### config.mk
export PLATFORM = ihp-sg13g2
export DESIGN_NAME = lcd_rgb_capture_flat
export DESIGN_NICKNAME = d
export VERILOG_FILES = /design/src/rtl/lcd_rgb_capture_if.sv /design/src/rtl/lcd_rgb_capture.sv /design/src/flat_wrapper.sv
export SDC_FILE = /design/constraint.sdc
export NUM_CORES = 1
export LEC_CHECK = 0
export ABC_AREA = 1
export BUFFER_PORTS_ARGS = -buffer_cell sg13g2_buf_2
export CORE_MARGIN = 20
export CORE_UTILIZATION = 35
export CTS_CLUSTER_SIZE = 7
export DETAILED_ROUTE_END_ITERATION = 8
export SYNTH_ARGS = -nofsm -noshare
export SYNTH_HDL_FRONTEND = slang
export SYNTH_SLANG_ARGS = --single-unit
### constraint.sdc
create_clock -name lcd_pclk -period 6.3 [get_ports lcd_pclk]
set_clock_uncertainty 0.15 [all_clocks]
set_input_delay 0.63 -clock lcd_pclk [delete_from_list [all_inputs] [get_ports lcd_pclk]]
set_output_delay 0.63 -clock lcd_pclk [all_outputs]
set_load 0.1 [all_outputs]
### src/rtl/lcd_rgb_capture_if.sv
// lcd_rgb_capture_if: bundle between an RGB888 DE-mode source and the
// capture block.
//   lcd_de, lcd_rgb            : panel-side data enable and pixel
//   pix_valid/data/x/y/sof/eol : reconstructed pixel stream
//   frame_done                 : end-of-frame pulse
//   meas_h_disp, meas_v_disp   : measured geometry of the last frame
//   err_size, locked           : geometry status
// master = the panel/source side, slave = the capture block.
interface lcd_rgb_capture_if #(
    parameter int CNT_W = 11
);
    logic             lcd_de;
    logic [23:0]      lcd_rgb;
    logic             pix_valid;
    logic [23:0]      pix_data;
    logic [CNT_W-1:0] pix_x;
    logic [CNT_W-1:0] pix_y;
    logic             pix_sof;
    logic             pix_eol;
    logic             frame_done;
    logic [CNT_W-1:0] meas_h_disp;
    logic [CNT_W-1:0] meas_v_disp;
    logic             err_size;
    logic             locked;

    modport master (
        output lcd_de, lcd_rgb,
        input  pix_valid, pix_data, pix_x, pix_y, pix_sof, pix_eol,
        input  frame_done, meas_h_disp, meas_v_disp, err_size, locked
    );

    modport slave (
        input  lcd_de, lcd_rgb,
        output pix_valid, pix_data, pix_x, pix_y, pix_sof, pix_eol,
        output frame_done, meas_h_disp, meas_v_disp, err_size, locked
    );
endinterface

### src/rtl/lcd_rgb_capture.sv
// lcd_rgb_capture: DE-mode RGB888 receiver. Rebuilds x/y per pixel from
// lcd_de alone (HS/VS are not used), finds frame boundaries from long
// DE-low gaps, measures the active geometry and reports lock once the
// geometry has been stable and error-free for LOCK_FRAMES frames.
// Ports:
//   lcd_pclk : pixel clock (only clock)
//   rst      : asynchronous active-high reset
//   bus      : slave side of lcd_rgb_capture_if (lcd_de/lcd_rgb in,
//              pixel stream and geometry status out)
// Pixel outputs are registered two edges after the edge that samples
// lcd_de/lcd_rgb.
module lcd_rgb_capture #(
    parameter int CNT_W       = 11,
    parameter int VGAP_MIN    = 1024,
    parameter int LOCK_FRAMES = 2
) (
    input  logic             lcd_pclk,
    input  logic             rst,
    lcd_rgb_capture_if.slave bus
);
    localparam int               MW       = $clog2(LOCK_FRAMES + 1);
    localparam logic [CNT_W-1:0] CMAX     = '1;
    localparam logic [CNT_W-1:0] GAP_TOP  = CNT_W'(VGAP_MIN);
    localparam logic [MW-1:0]    LOCK_TOP = MW'(LOCK_FRAMES);

    typedef enum logic [1:0] {SEARCH, WAIT_SOF, ACTIVE} state_t;

    state_t           state_q, state_d;
    logic             s1_de, s2_de, p_de;
    logic [23:0]      s1_rgb, s2_rgb;
    logic [CNT_W-1:0] gcnt_q, gcnt_d;
    logic             vld_q, vld_d, sof_q, sof_d, eol_q, eol_d;
    logic             fd_q, fd_d, err_q, err_d, lock_q, lock_d;
    logic [23:0]      data_q, data_d;
    logic [CNT_W-1:0] x_q, x_d, y_q, y_d;
    logic [CNT_W-1:0] ref_q, ref_d;   // last x of the first line
    logic [CNT_W-1:0] mh_q, mh_d, mv_q, mv_d;
    logic [CNT_W-1:0] h_new, v_new;
    logic [MW-1:0]    mc_q, mc_d;
    logic             gap_full, pix_go;

    function automatic logic [CNT_W-1:0] sat_inc(input logic [CNT_W-1:0] v);
        return (v == CMAX) ? v : v + 1'b1;
    endfunction

    assign gap_full = (gcnt_q == GAP_TOP);

    always_ff @(posedge lcd_pclk or posedge rst) begin
        if (rst) begin
            state_q <= SEARCH;
            s1_de   <= 1'b0;
            s2_de   <= 1'b0;
            p_de    <= 1'b0;
            s1_rgb  <= '0;
            s2_rgb  <= '0;
            gcnt_q  <= '0;
            vld_q   <= 1'b0;
            sof_q   <= 1'b0;
            eol_q   <= 1'b0;
            fd_q    <= 1'b0;
            err_q   <= 1'b0;
            lock_q  <= 1'b0;
            data_q  <= '0;
            x_q     <= '0;
            y_q     <= '0;
            ref_q   <= '0;
            mh_q    <= '0;
            mv_q    <= '0;
            mc_q    <= '0;
        end else begin
            state_q <= state_d;
            s1_de   <= bus.lcd_de;
            s1_rgb  <= bus.lcd_rgb;
            s2_de   <= s1_de;
            s2_rgb  <= s1_rgb;
            p_de    <= s2_de;
            gcnt_q  <= gcnt_d;
            vld_q   <= vld_d;
            sof_q   <= sof_d;
            eol_q   <= eol_d;
            fd_q    <= fd_d;
            err_q   <= err_d;
            lock_q  <= lock_d;
            data_q  <= data_d;
            x_q     <= x_d;
            y_q     <= y_d;
            ref_q   <= ref_d;
            mh_q    <= mh_d;
            mv_q    <= mv_d;
            mc_q    <= mc_d;
        end
    end

    always_comb begin
        state_d = state_q;
        gcnt_d  = s1_de ? '0 : (gap_full ? gcnt_q : gcnt_q + 1'b1);
        pix_go  = 1'b0;
        vld_d   = 1'b0;
        sof_d   = 1'b0;
        eol_d   = 1'b0;
        fd_d    = 1'b0;
        data_d  = data_q;
        x_d     = x_q;
        y_d     = y_q;
        err_d   = err_q;
        ref_d   = ref_q;
        mh_d    = mh_q;
        mv_d    = mv_q;
        mc_d    = mc_q;
        lock_d  = lock_q;
        h_new   = sat_inc(ref_q);
        v_new   = sat_inc(y_q);

        case (state_q)
            SEARCH: begin
                if (gap_full) state_d = WAIT_SOF;
            end
            WAIT_SOF: begin
                if (s2_de) begin
                    state_d = ACTIVE;
                    pix_go  = 1'b1;
                    sof_d   = 1'b1;
                    x_d     = '0;
                    y_d     = '0;
                    err_d   = 1'b0;
                end
            end
            ACTIVE: begin
                // A full gap guarantees s2_de=0, so frame_done never
                // coincides with a pixel.
                if (gap_full) begin
                    state_d = WAIT_SOF;
                    fd_d    = 1'b1;
                    mh_d    = h_new;
                    mv_d    = v_new;
                    if (!err_q && h_new == mh_q && v_new == mv_q)
                        mc_d = (mc_q >= LOCK_TOP) ? mc_q : mc_q + 1'b1;
                    else
                        mc_d = err_q ? '0 : MW'(1);
                    lock_d = (mc_d >= LOCK_TOP);
                end else if (s2_de) begin
                    pix_go = 1'b1;
                    if (!p_de) begin
                        x_d = '0;
                        if (y_q == CMAX) err_d = 1'b1;
                        else             y_d   = y_q + 1'b1;
                    end else if (x_q == CMAX) begin
                        err_d = 1'b1;
                    end else begin
                        x_d = x_q + 1'b1;
                    end
                end
            end
            default: state_d = SEARCH;
        endcase

        // s1 holds the next sample, so de=0 there marks end of line.
        if (pix_go) begin
            vld_d  = 1'b1;
            data_d = s2_rgb;
            eol_d  = ~s1_de;
            if (!s1_de) begin
                if (y_d == '0)        ref_d = x_d;
                else if (x_d != ref_q) err_d = 1'b1;
            end
        end
    end

    assign bus.pix_valid   = vld_q;
    assign bus.pix_data    = data_q;
    assign bus.pix_x       = x_q;
    assign bus.pix_y       = y_q;
    assign bus.pix_sof     = sof_q;
    assign bus.pix_eol     = eol_q;
    assign bus.frame_done  = fd_q;
    assign bus.meas_h_disp = mh_q;
    assign bus.meas_v_disp = mv_q;
    assign bus.err_size    = err_q;
    assign bus.locked      = lock_q;
endmodule

### src/flat_wrapper.sv
// flat-port wrapper written by rule: the top's interface ports become plain ports
module lcd_rgb_capture_flat 
#(
    parameter int CNT_W       = 11,
    parameter int VGAP_MIN    = 1024,
    parameter int LOCK_FRAMES = 2
)
  (lcd_pclk, rst, bus_lcd_de, bus_lcd_rgb, bus_pix_valid, bus_pix_data, bus_pix_x, bus_pix_y, bus_pix_sof, bus_pix_eol, bus_frame_done, bus_meas_h_disp, bus_meas_v_disp, bus_err_size, bus_locked);
  lcd_rgb_capture_if #(.CNT_W(CNT_W)) bus_i ();
  input  logic lcd_pclk;
  input  logic rst;
  input wire logic [$bits(bus_i.lcd_de)-1:0] bus_lcd_de;
  input wire logic [$bits(bus_i.lcd_rgb)-1:0] bus_lcd_rgb;
  output wire logic [$bits(bus_i.pix_valid)-1:0] bus_pix_valid;
  output wire logic [$bits(bus_i.pix_data)-1:0] bus_pix_data;
  output wire logic [$bits(bus_i.pix_x)-1:0] bus_pix_x;
  output wire logic [$bits(bus_i.pix_y)-1:0] bus_pix_y;
  output wire logic [$bits(bus_i.pix_sof)-1:0] bus_pix_sof;
  output wire logic [$bits(bus_i.pix_eol)-1:0] bus_pix_eol;
  output wire logic [$bits(bus_i.frame_done)-1:0] bus_frame_done;
  output wire logic [$bits(bus_i.meas_h_disp)-1:0] bus_meas_h_disp;
  output wire logic [$bits(bus_i.meas_v_disp)-1:0] bus_meas_v_disp;
  output wire logic [$bits(bus_i.err_size)-1:0] bus_err_size;
  output wire logic [$bits(bus_i.locked)-1:0] bus_locked;
  assign bus_i.lcd_de = bus_lcd_de;
  assign bus_i.lcd_rgb = bus_lcd_rgb;
  assign bus_pix_valid = bus_i.pix_valid;
  assign bus_pix_data = bus_i.pix_data;
  assign bus_pix_x = bus_i.pix_x;
  assign bus_pix_y = bus_i.pix_y;
  assign bus_pix_sof = bus_i.pix_sof;
  assign bus_pix_eol = bus_i.pix_eol;
  assign bus_frame_done = bus_i.frame_done;
  assign bus_meas_h_disp = bus_i.meas_h_disp;
  assign bus_meas_v_disp = bus_i.meas_v_disp;
  assign bus_err_size = bus_i.err_size;
  assign bus_locked = bus_i.locked;
  lcd_rgb_capture #(.CNT_W(CNT_W), .VGAP_MIN(VGAP_MIN), .LOCK_FRAMES(LOCK_FRAMES)) u_core (.lcd_pclk(lcd_pclk), .rst(rst), .bus(bus_i));
endmodule
# Yosys cells after proc, flatten, opt, wreduce, memory -nomap -nowiden

Index checks and enable logic that the tools add are counted.

Register bits after elaboration: 151
Bits in latches: 0
Bits in writable memories: 0
ROM bits: 0
Word-level logic and storage cells: 91
Memories: 0

Add/subtract/negate cells: 5
Multipliers: 0
Divide/modulo/power cells: 0
$lt $le $gt $ge: 2
Equal/unequal tests: 12
Shifts and indexed selects: 0
Muxes and demuxes: 42
Bitwise gates (word level): 1
Reductions and logical operators: 9

Operators with widths:

| kind                  | number |
|---|---|
| $mux 11               | 13 |
| $add 11x1->11 const B | 4 |
| $eq 11x11->1 const B  | 4 |
| $pmux 11 s2           | 2 |
| $eq 11x11->1          | 2 |
| $mux 1                | 18 |
| $mux 2                | 6 |
| $logic_not 11->1      | 1 |
| $ne 11x11->1          | 1 |
| $ne 2x1->1 const B    | 3 |
| $ge 2x2->1 const B    | 2 |
| $pmux 1 s2            | 2 |
| $pmux 2 s2            | 1 |
| $reduce_and 2->1      | 2 |
| $reduce_and 3->1      | 1 |
| $add 2x1->2 const B   | 1 |
| $eq 2x1->1 const B    | 1 |
| $eq 2x2->1 const B    | 1 |
| $logic_and 1x1->1     | 2 |
| $logic_not 2->1       | 1 |
| $reduce_or 2->1       | 1 |
| $logic_not 1->1       | 1 |
| $not 1->1             | 1 |

# Longest topological paths before layout

Gate-level depths: netlist of the first run.

Depth after elaboration: 11
Mapped depth: 19
Gate-level depth less buffers: 17

# Worst setup path after synthesis of the first run

OpenSTA, ideal clock, no wires.

Kind: reg2reg
From: reg u_core.y_q[0] (netlist: u_core.bus.pix_y[0])
To: reg u_core.mc_q[0]
Arrival: 1.974 ns
Required time: 6.029 ns
Setup slack: 4.055 ns
Stages on the path, launching flop included: 17
Cells stage by stage: dfrbpq_1 > buf_8 > nand2_2 > nor3_2 > nand4_1 > nor3_2 > nand3_1 > buf_4 > buf_2 > nand3_1 > nand3_1 > nor2b_1 > nand2_1 > nor2_1 > nand3_1 > nand2_1 > nand2_1

Longest elaborated chain between the ends: 7

RTL lines:

| element                                              | line                   | source |
|---|---|---|
| start: declaration                                   | lcd_rgb_capture.sv:35  | `logic [CNT_W-1:0] x_q, x_d, y_q, y_d;` |
| start signal: assignment                             | lcd_rgb_capture.sv:86  | `y_q <= y_d;` |
| $add 11x1->11 / $eq 11x11->1 (equally long branches) | lcd_rgb_capture.sv:43  | `return (v == CMAX) ? v : v + 1'b1;` |
| $mux 11 *                                            | lcd_rgb_capture.sv:43  |  |
| $eq 11x11->1 *                                       | lcd_rgb_capture.sv:136 | `if (!err_q && h_new == mh_q && v_new == mv_q)` |
| $logic_and 1x1->1 *                                  | lcd_rgb_capture.sv:136 |  |
| $mux 2 *                                             | lcd_rgb_capture.sv:136 |  |
| $mux 2 *                                             | lcd_rgb_capture.sv:131 | `if (gap_full) begin` |
| $mux 2 *                                             | lcd_rgb_capture.sv:114 | `case (state_q)` |
| end signal: assignment                               | lcd_rgb_capture.sv:90  | `mc_q <= mc_d;` |
| end: declaration                                     | lcd_rgb_capture.sv:39  | `logic [MW-1:0] mc_q, mc_d;` |

Every way passes the cells marked *; elsewhere a longest branch is shown, timed or not. The select of a mux whose other input is x is not followed.
A chain may end at the register's enable or synchronous reset.

# Final worst setup path of the first run

From: reg u_core.y_q[0] (netlist: u_core.bus.pix_y[0])
To: reg u_core.ref_q[4]

Longest elaborated chain between the ends: 8

RTL lines:

| element                                              | line                                           | source |
|---|---|---|
| $add 11x1->11 / $eq 11x11->1 (equally long branches) | lcd_rgb_capture.sv:146, lcd_rgb_capture.sv:145 |  |
| $mux 11 *                                            | lcd_rgb_capture.sv:145                         | `if (y_q == CMAX) err_d = 1'b1;` |
| $mux 11 *                                            | lcd_rgb_capture.sv:143                         | `if (!p_de) begin` |
| $mux 11 *                                            | lcd_rgb_capture.sv:141                         | `end else if (s2_de) begin` |
| $mux 11 *                                            | lcd_rgb_capture.sv:131                         |  |
| $pmux 11 s2 *                                        | lcd_rgb_capture.sv:114                         |  |
| net u_core.y_d[6]                                    | lcd_rgb_capture.sv:35                          |  |
| $logic_not 11->1 *                                   | lcd_rgb_capture.sv:163                         | `if (y_d == '0) ref_d = x_d;` |
| $reduce_and 3->1 (no line) *                         | n/a                                            |  |
| end signal: assignment                               | lcd_rgb_capture.sv:87                          | `ref_q <= ref_d;` |
| end: declaration                                     | lcd_rgb_capture.sv:36                          | `logic [CNT_W-1:0] ref_q, ref_d;` |

Mark *: on every way through the listed nets, which the timed path passes. The rest lies on a longest branch.

==> results of run 1 <==
kinds of logic after synthesis:
family,count (synthesis),synth area share
AO/OA/AOI/OAI,69,0.0530
XOR/XNOR,17,0.0202
buffers and inverters,97,0.0533
flip-flops,150,0.603
multiplexers,30,0.0447
AND/OR/NAND/NOR,331,0.226
worst max-delay path, delay by kind of cell (launching register included):
family | cells | cell delay, ns
buffers and inverters | 3 | 0.51
DFF | 1 | 0.26
and+or+nand+nor | 12 | 1.35
AOI/OAI and AO/OA | 1 | 0.07
sequential cells by signal, summed over array words and instances (netlist names), 2 cells and up:
register and flops:
u_core.s2_rgb 24, u_core.bus.meas_v_disp 11, u_core.s1_rgb 24, u_core.bus.pix_y 11, u_core.state_q 2, u_core.gcnt_q 11
u_core.mc_q 2, u_core.ref_q 11, u_core.bus.pix_x 11, u_core.bus.pix_data 24, u_core.bus.meas_h_disp 11
cell usage in the layout (no fill, tap or decap), types with 3 or more instances in the layout:
cell type / count
dfrbpq_1: 150
nand2_1: 134
buf_2: 100
inv_1: 82
nor2_1: 68
nand3_1: 48
buf_1: 41
o21ai_1: 36
buf_8: 33
mux2_1: 30
a21oi_1: 25
nor3_1: 18
nand4_1: 17
xnor2_1: 16
buf_16: 16
nand2_2: 14
nand2b_1: 12
nor3_2: 6
a22oi_1: 6
nor2b_1: 6
nor2_2: 5
dlygate4sd3_1: 3
metal layers:
metal / GRT usage / part of all wire
Metal2: 0.145 / 0.51
Metal3: 0.107 / 0.48
Metal4: 0 / 0.015
Metal5: 0 / 0
per-stage QoR:
step | util | power, mW | setup slack (ns)
2_1_floorplan | - | 1.33 | 2.76
6_report | 0.437 | 2.42 | 3.84
4_1_cts | 0.435 | 2.42 | 3.84
3_5_place_dp | 0.389 | 1.34 | 3.86
3_3_place_gp | 0.389 | 1.34 | 3.88
5_1_grt | 0.437 | 2.48 | 3.59
final cells by class:
cell class / count / area [µm²]
Timing Repair Buffer: 144 / 1250
Fill cell: 2019 / 19000
Clock inverter: 10 / 54.4
Sequential cell: 150 / 7350
Clock buffer: 49 / 1500
Inverter: 73 / 399
Multi-Input combinational cell: 447 / 4190
worst min path at each step:
stage | startpoint | to | depth (start not counted) | slack (ns)
floorplan | u_core.s1_rgb[0] | u_core.s2_rgb[0] | 0 | 0.03
global placement | u_core.s1_rgb[10] | u_core.s2_rgb[10] | 0 | 0.03
detailed placement | u_core.s1_rgb[8] | u_core.s2_rgb[8] | 0 | 0.03
CTS | u_core.s1_rgb[23] | u_core.s2_rgb[23] | 0 | 0.02
global route | u_core.s1_rgb[20] | u_core.s2_rgb[20] | 0 | 0.01
finish | u_core.s1_rgb[20] | u_core.s2_rgb[20] | 0 | 0.03
cell usage after synthesis:
master    number
nand2b_1      12
nand3b_1       1
inv_1         72
and3_1         1
nor4_1         1
a21oi_1       25
dfrbpq_1     150
nor3_2         6
nand2_2       14
inv_2          1
buf_4          5
a21oi_2        1
nor2_2         5
buf_8          2
xnor2_1       16
nand2_1      134
a22oi_1        6
a21o_1         1
mux2_1        30
buf_1         13
o21ai_1       36
nand3_1       48
nor2_1        68
nor2b_1        6
nand4_1       17
buf_2          4
nor3_1        18
xor2_1         1
report_power, final:
part,total (mW),internal (mW),switching [mW]
sequential,1.30,1.30,0.00351
clock,1.09,0.757,0.331
combinational,0.0277,0.00898,0.0186
total,2.42,2.06,0.353
==> flow_metrics.tcl, run 1 <==
set metrics [dict create \
    peakVddDrop_mv 2.50 \
    core_um2 33800 \
    cp-end-kind "flip-flop" \
    clock_sinks 150 \
    dieArea_um2 51400 \
    worstPathRequired_ns 6.40 \
    grt_pass1_vias 5444 \
    ys_ff_latch 150 \
    syn_nets 721 \
    placed_cell_area_um2 13100 \
    fmax_mhz 406 \
    synth_top_cell_by_area "dfrbpq_1" \
    setup_viol_count_final 0 \
    p_per_area_nw_per_um2 164 \
    netlist_instances 694 \
    min_period_ns 2.46 \
    cts_root_buf "buf_8" \
    viasPerCell 5.85 \
    dr.pass1.iters 4 \
    p_leak_nw 1280 \
    nets 892 \
    worstMarginPinSlew_ns 0.360 \
    dp_cells 811 \
    port_buffers 100 \
    dp_hpwl_um 18100 \
    path_max_fanout 8 \
    grt_pass1_wl_um 36500 \
    wl_per_cell_um 27.2 \
    gp_congestion 0.522 \
    cts_tree "done" \
    fin_cells 873 \
    clock_latency_ns 0.37 \
    grt_max_degree 17 \
    post_cts.repair.setup_buffers 0 \
    synth_top_area_frac 0.603 \
    critical_path.startpoint "u_core.bus.pix_y[0]" \
    taps 0 \
    r2r_start "u_core.bus.pix_y[0]" \
    status "finished, violations left" \
    finalCritPeriodShare 0.391 \
    ant_nets 0 \
    grt.total_usage 0.0618 \
    post_cts_resized 0 \
    yosysSeqAreaShare 0.603 \
    vias 5111 \
    antenna_cells 0 \
    drt_iter0_markers 171 \
    die_h_um 227 \
    hold_viol_final 0 \
    crit_type "reg2reg" \
    cp-start-kind "flip-flop" \
    holdWs_ns 0.0331 \
    gr-total-overflow 0 \
    critPathSlowestCell "dfrbpq_1" \
    cts_buffers 49 \
    ctsHoldBuffers 0 \
    drv_fanout 1 \
    synth_area_leaders "dfrbpq_1, nand2_1, mux2_1" \
    cpMostUsedCell "nand2_1" \
    syn_area_um2 12200 \
    endpoint "u_core.ref_q[4]" \
    violations "max-fanout violations" \
    yosys_warnings 1 \
    wl_metal4_um 357 \
    initial_utilization 0.361 \
    cp.arrival_ns 2.56 \
    crit_path_cell_trace "nand2_2 -> nor3_2 -> nand4_1 -> nor3_2 -> nand3_1 -> buf_1 -> nand2_1 -> a22oi_1 -> inv_1 -> nor2_1 -> nand2_1 -> nor2_2 -> nand3_1 -> buf_1 -> nand2_2 -> nand2_1" \
    r2r_end "u_core.ref_q[4]" \
    dr_wl_metal3_um 11300 \
    clkTransAtPathRegs_ns 0.03 \
    drv_cap 0 \
    syn_area_per_cell_um2 17.6 \
    fin_area_um2 14800 \
    io_pins 101 \
    max_slew_margin 0.857 \
    clk_path_buf_depth 3 \
    ys_types 28 \
    drv_slew 0 \
    wl_metal2_um 12000 \
    drive_above_1_share 0.202 \
    rsz0062_at_grt "no" \
    placementRows 48 \
    fp.dieW_um 227 \
    setup_tns_ns 0 \
    min_path_type "reg2reg" \
    regToRegSetupSlack_ns 3.84 \
    htree_levels 5 \
    area_growth_pct 21.0 \
    wl_um 23700 \
    crit_path_max_incr_delay_ns 0.26 \
    antenna_found_initial 0 \
    drc 0 \
    ff2ff_path_depth 16 \
]
Note: power is estimated with default switching activity, not from simulation.
==> inputs of run 2 (changes only) <==
ABC_AREA = 0   (was 1)
clock period = 2.3 ns   (was 6.3 ns; I/O delays follow)
==> run 2 against run 1 <==
Compared with the run above:
- the flow still finishes with violations (max-fanout violations)
- synthesized cell count is 0.43% lower
- power increased to 2.7 times the previous value
- routed wire length is 11% higher
- largest cell class unchanged
- first-iteration DRC count increased by 54%
- sequential power grew to 2.7 times the previous value
- register-to-register slack got worse by 3.6 ns
- sequential share of layout area down 3.9 points
- area after synthesis grew 8.1%
- via count increased by 10%
- sequential cell count did not move
- worst setup slack worse by 3.6 ns
==> flow_metrics.tcl, run 2 <==
set metrics [dict create \
    status "finished, violations left" \
    violations "max-fanout violations" \
    drive_above_1_share 0.193 \
    die_h_um 234 \
    drv_slew 0 \
    yosysSeqAreaShare 0.558 \
    yosys_warnings 1 \
    hold_viol_final 0 \
    port_buffers 100 \
    clkTransAtPathRegs_ns 0.03 \
    dp_hpwl_um 20100 \
    endpoint "u_core.ref_q[4]" \
    dr.pass1.iters 4 \
    cp-end-kind "flip-flop" \
    viasPerCell 6.29 \
    p_leak_nw 1390 \
    cts_root_buf "buf_8" \
    nets 914 \
    r2r_start "u_core.gcnt_q[8]" \
    syn_area_um2 13200 \
    p_per_area_nw_per_um2 414 \
    taps 0 \
    area_growth_pct 21.6 \
    placementRows 50 \
    clock_sinks 150 \
    synth_compound_area_frac 0.0870 \
    worstMarginPinSlew_ns 0.331 \
    synthMuxAreaShare 0.0744 \
    netlist_instances 691 \
    min_period_ns 2.11 \
    regToRegSetupSlack_ns 0.19 \
    min_path_type "reg2reg" \
    gr-total-overflow 0 \
    cp.arrival_ns 2.19 \
    ant_nets 0 \
    worstPathRequired_ns 2.39 \
    synth-simple-area-share 0.182 \
    fmax_mhz 475 \
    cts_buffers 49 \
    drt_iter0_markers 264 \
    peakVddDrop_mv 4.56 \
    max_slew_margin 0.868 \
    cp-start-kind "flip-flop" \
    antenna_cells 0 \
    syn_nets 718 \
    wl_per_cell_um 29.6 \
    synth-main-ff-cell "dfrbpq_1" \
    wl_metal4_um 871 \
    clk_path_buf_depth 3 \
    ff2ff_path_depth 9 \
    cts_tree "done" \
    synth_most_common_cell "dfrbpq_1" \
    ys_types 37 \
    rsz0062_at_grt "no" \
    synthTopCellsByCount "dfrbpq_1, mux2_1, nand2_1, nor2_1, o21ai_1" \
    r2r_end "u_core.ref_q[4]" \
    dieArea_um2 54700 \
    synth_xor_area_frac 0.0397 \
    dp_cells 811 \
    synth_top_cell_by_area "dfrbpq_1" \
    gp_congestion 0.487 \
    fp.dieW_um 234 \
    syn_area_per_cell_um2 19.1 \
    wl_metal2_um 14100 \
    antenna_found_initial 0 \
    final.setup.worst_slack_ns 0.193 \
    drv_cap 0 \
    synth_top_area_frac 0.558 \
    grt_max_degree 17 \
    drv_fanout 1 \
    dp_slack_ns 0.161 \
    synth_comb_area_leader "simple AND/OR/NAND/NOR gates" \
    htree_levels 5 \
    setup_tns_ns 0 \
    synth_area_leaders "dfrbpq_1, mux2_1, o21ai_1" \
    finalCritPeriodShare 0.916 \
    wl_um 26500 \
    most-common-layout-cells "dfrbpq_1, buf_2, buf_1" \
    drc 0 \
    path_max_fanout 8 \
    initial_utilization 0.360 \
    grt_pass1_wl_um 41100 \
    crit_type "reg2reg" \
    holdWs_ns 0.0410 \
    num-fill-cells 2155 \
    io_pins 101 \
    regArea_um2 7350 \
    multi_input_area_um2 5050 \
    grt.total_usage 0.0646 \
    fin_cells 895 \
    vias 5627 \
    ys_ff_latch 150 \
    setup_viol_count_final 0 \
    critical_path.startpoint "u_core.gcnt_q[8]" \
    grt_pass1_vias 5845 \
    core_um2 36600 \
    dr_wl_metal3_um 11500 \
    clock_latency_ns 0.37 \
    layout_commonest_cell "dfrbpq_1" \
]
run 2: cell count changes after synthesis, moves of 10 or more:
cell      before  now
xor2_1         1   12
a221oi_1       0   18
inv_1         72   30
nand2_1      134   49
nor2_1        68   47
mux2_1        30   54
and4_1         0   12
a21oi_1       25   37
nand2_2       14    1
and3_1         1   11
and2_1         0   10
buf_1         13   35
nand3_1       48   23
run 2: area by class of cell:
cell class | count | area share
Clock inverter | 10 | 0.00340
Sequential cell | 150 | 0.459
Clock buffer | 49 | 0.0939
Inverter | 30 | 0.0103
Timing Repair Buffer | 203 | 0.119
Multi-Input combinational cell | 453 | 0.315
run 2: report_power, final:
group          internal (mW)  switching (mW)
clock network           2.07           0.894
registers               3.55          0.0106
logic                 0.0476          0.0517
total                   5.67           0.956
run 2: logic make-up (layout without fill, tap and decap cells):
family          count (synthesis)  after routing
flops                         150            150
buf+inv                        88            292
simple gates                  251            251
xor+xnor                       36             36
mux                            54             54
compound gates                112            112
run 2: how the worst min path moves through the flow:
stage                 startpoint           endpoint  slack (ns)  depth (start not counted)
2_1_floorplan   u_core.s1_rgb[0]   u_core.s2_rgb[0]        0.03                          0
3_3_place_gp   u_core.s1_rgb[20]  u_core.s2_rgb[20]        0.03                          0
3_5_place_dp   u_core.s1_rgb[20]  u_core.s2_rgb[20]        0.03                          0
4_1_cts        u_core.s1_rgb[17]  u_core.s2_rgb[17]        0.04                          0
5_1_grt        u_core.s1_rgb[17]  u_core.s2_rgb[17]        0.03                          0
6_report       u_core.s1_rgb[20]  u_core.s2_rgb[20]        0.04                          0
run 2: worst max-delay path: stages (launching register included):
cell	delay (ns)
dfrbpq_1	0.21
nor4_2	0.25
and4_2	0.31
nor2_2	0.12
a21o_1	0.12
a221oi_1	0.14
nand4_1	0.19
or2_1	0.20
buf_2	0.16
mux2_1	0.15
run 2: layer usage:
layer / up-vias / share of wire / GRT usage
Metal5: - / 0 / 0
Metal4: 0 / 0.033 / 0.000399
Metal3: 150 / 0.44 / 0.100
Metal2: 2546 / 0.53 / 0.165
Metal1: 2931 / - / -
run 2: repair_timing:
item | CTS | global route
resized for setup | 0 | 2
hold endpoints to repair | 25 | 0
endpoints found under the setup margin | 0 | 9
setup buffers | 0 | 0
hold buffers | 25 | 0
run 2: through the flow:
stage	cell area (µm²)	utilization	total power, mW
after floorplan	13200	-	3.63
after global placement	14000	0.384	3.66
after detailed placement	14000	0.384	3.66
after CTS	16000	0.438	6.68
after global routing	16000	0.438	6.81
final	16000	0.438	6.63
==> inputs of run 3 (changes only) <==
CORE_ASPECT_RATIO = 1.1   (was default)
==> run 3 against run 2 <==
Compared with the run above:
- the run still ends with max-fanout violations unresolved
- critical path depth stayed put
- first-iteration DRC count is 9.1% higher
- via count is 1.6% higher
- highest routed layer unchanged
==> flow_metrics.tcl, run 3 (synthesis results as in run 2) <==
set metrics [dict create \
    finalCritPeriodShare 0.945 \
    grt_pass1_vias 5868 \
    cts_buffers 49 \
    fin_area_um2 16000 \
    dp_slack_ns 0.0793 \
    fin_cells 898 \
    swShare 0.147 \
    clkTransAtPathRegs_ns 0.03 \
    grt_pass1_wl_um 41400 \
    cts_root_buf "buf_8" \
    die_h_um 243 \
    post-route-util 0.433 \
    most-common-layout-cells "dfrbpq_1, buf_2, buf_1" \
    clock_latency_ns 0.37 \
    cp.arrival_ns 2.27 \
    p_sw_uw 974 \
    regToRegSetupSlack_ns 0.13 \
    cts_tree "done" \
    taps 0 \
    gp_congestion 0.535 \
    peakVddDrop_mv 12.6 \
    crit_type "reg2reg" \
    wl_per_cell_um 30.1 \
    fp.dieW_um 225 \
    rsz0062_at_grt "no" \
    final.setup.worst_slack_ns 0.128 \
    drc 0 \
    p_leak_nw 1420 \
    layout_commonest_cell "dfrbpq_1" \
    drv_fanout 1 \
    power_frac_comb 0.015 \
    wl_um 27100 \
    drv_cap 0 \
    drv_slew 0 \
    post_cts_resized 0 \
    worstPathRequired_ns 2.40 \
    p_per_area_nw_per_um2 414 \
    core_um2 37000 \
    cp-start-kind "flip-flop" \
    max_slew_margin 0.838 \
    setup_viol_count_final 0 \
    status "finished, violations left" \
    vias 5719 \
    min_period_ns 2.17 \
    area_growth_pct 21.8 \
    dieArea_um2 54800 \
    gr-total-overflow 0 \
    setup_tns_ns 0 \
    grt_max_degree 17 \
    htree_levels 5 \
    grt.total_usage 0.0660 \
    placed_cell_area_um2 14000 \
    violations "max-fanout violations" \
    drt_iter0_markers 288 \
    worstMarginPinSlew_ns 0.407 \
    ant_nets 0 \
    p_clk_frac 0.449 \
    seq_power_share 0.536 \
    min_path_type "reg2reg" \
    io_pins 101 \
    port_buffers 100 \
    hold_viol_final 0 \
    drive_above_1_share 0.188 \
    holdWs_ns 0.0345 \
    fmax_mhz 460 \
    initial_utilization 0.356 \
    placementRows 53 \
    crit_path_max_incr_delay_ns 0.31 \
    dp_cells 809 \
    path_max_fanout 7 \
    antenna_found_initial 0 \
    internal-power_mw 5.67 \
    crit_path_cell_trace "nor4_2 -> and4_2 -> buf_1 -> nor3_1 -> a221oi_1 -> xnor2_1 -> nor4_1 -> and4_1 -> o21ai_1" \
    dp_hpwl_um 20300 \
    p_total_mw 6.65 \
    num-fill-cells 2175 \
    nets 917 \
    critPathSlowestCell "and4_2" \
    viasPerCell 6.37 \
    clk_path_buf_depth 3 \
    dr.pass1.iters 4 \
    cp-end-kind "flip-flop" \
    antenna_cells 0 \
    clock_sinks 150 \
]
## run 3: cell count changes in the layout (fill, tap and decap cells not counted)
cell and change:
buf_1 +5, dlygate4sd3_1 +1, buf_2 -4, nor3_1 +1, nor3_2 -1, buf_4 +1
## run 3: critical path: cells and delay by family (launching register included)
family | cells | cell delay (ns)
flops | 1 | 0.21
buf+inv | 1 | 0.16
xor+xnor | 1 | 0.11
simple gates | 5 | 1.09
compound gates | 2 | 0.34
## run 3: final timing paths
| path | startpoint | end | cells past startpoint |
|---|---|---|---|
| max | u_core.gcnt_q[8] | u_core.bus.err_size | 9 |
| min | u_core.s1_rgb[7] | u_core.s2_rgb[7] | 0 |
| max reg2reg | u_core.gcnt_q[8] | u_core.bus.err_size | 9 |
| min reg2reg | u_core.s1_rgb[7] | u_core.s2_rgb[7] | 0 |
| max in group asynchronous | rst | u_core.bus.pix_data[2] | 6 |
| min in group asynchronous | rst | u_core.s1_rgb[12] | 3 |
## run 3: cell type report
type                            count  area (µm²)  area share
Multi-Input combinational cell    453        5040       0.314
Timing Repair Buffer              206        1930       0.120
Clock inverter                     10        54.4     0.00339
Inverter                           30         165      0.0103
Clock buffer                       49        1500      0.0938
Sequential cell                   150        7350       0.458
## run 3: timing repair
action                                  4_1_cts  5_1_grt
hold endpoints to repair                     26        0
endpoints found under the setup margin        0        9
hold buffers                                 26        0
setup buffers                                 0        4
## run 3: routing by layer
metal	wire [µm]	vias up	share of wire	global-route usage
Metal2	13500	2647	0.50	0.160
Metal3	12800	136	0.47	0.109
Metal1	-	2936	-	-
Metal5	0	-	0	0
Metal4	788	0	0.029	0.000650
## run 3: power by group through the flow
stage	clock (mW)	sequential [mW]	combinational (mW)
after floorplan	0	3.59	0.0382
after global placement	0	3.59	0.0742
after detailed placement	0	3.59	0.0738
after CTS	3.01	3.56	0.103
after global routing	3.14	3.56	0.111
final	2.98	3.56	0.101
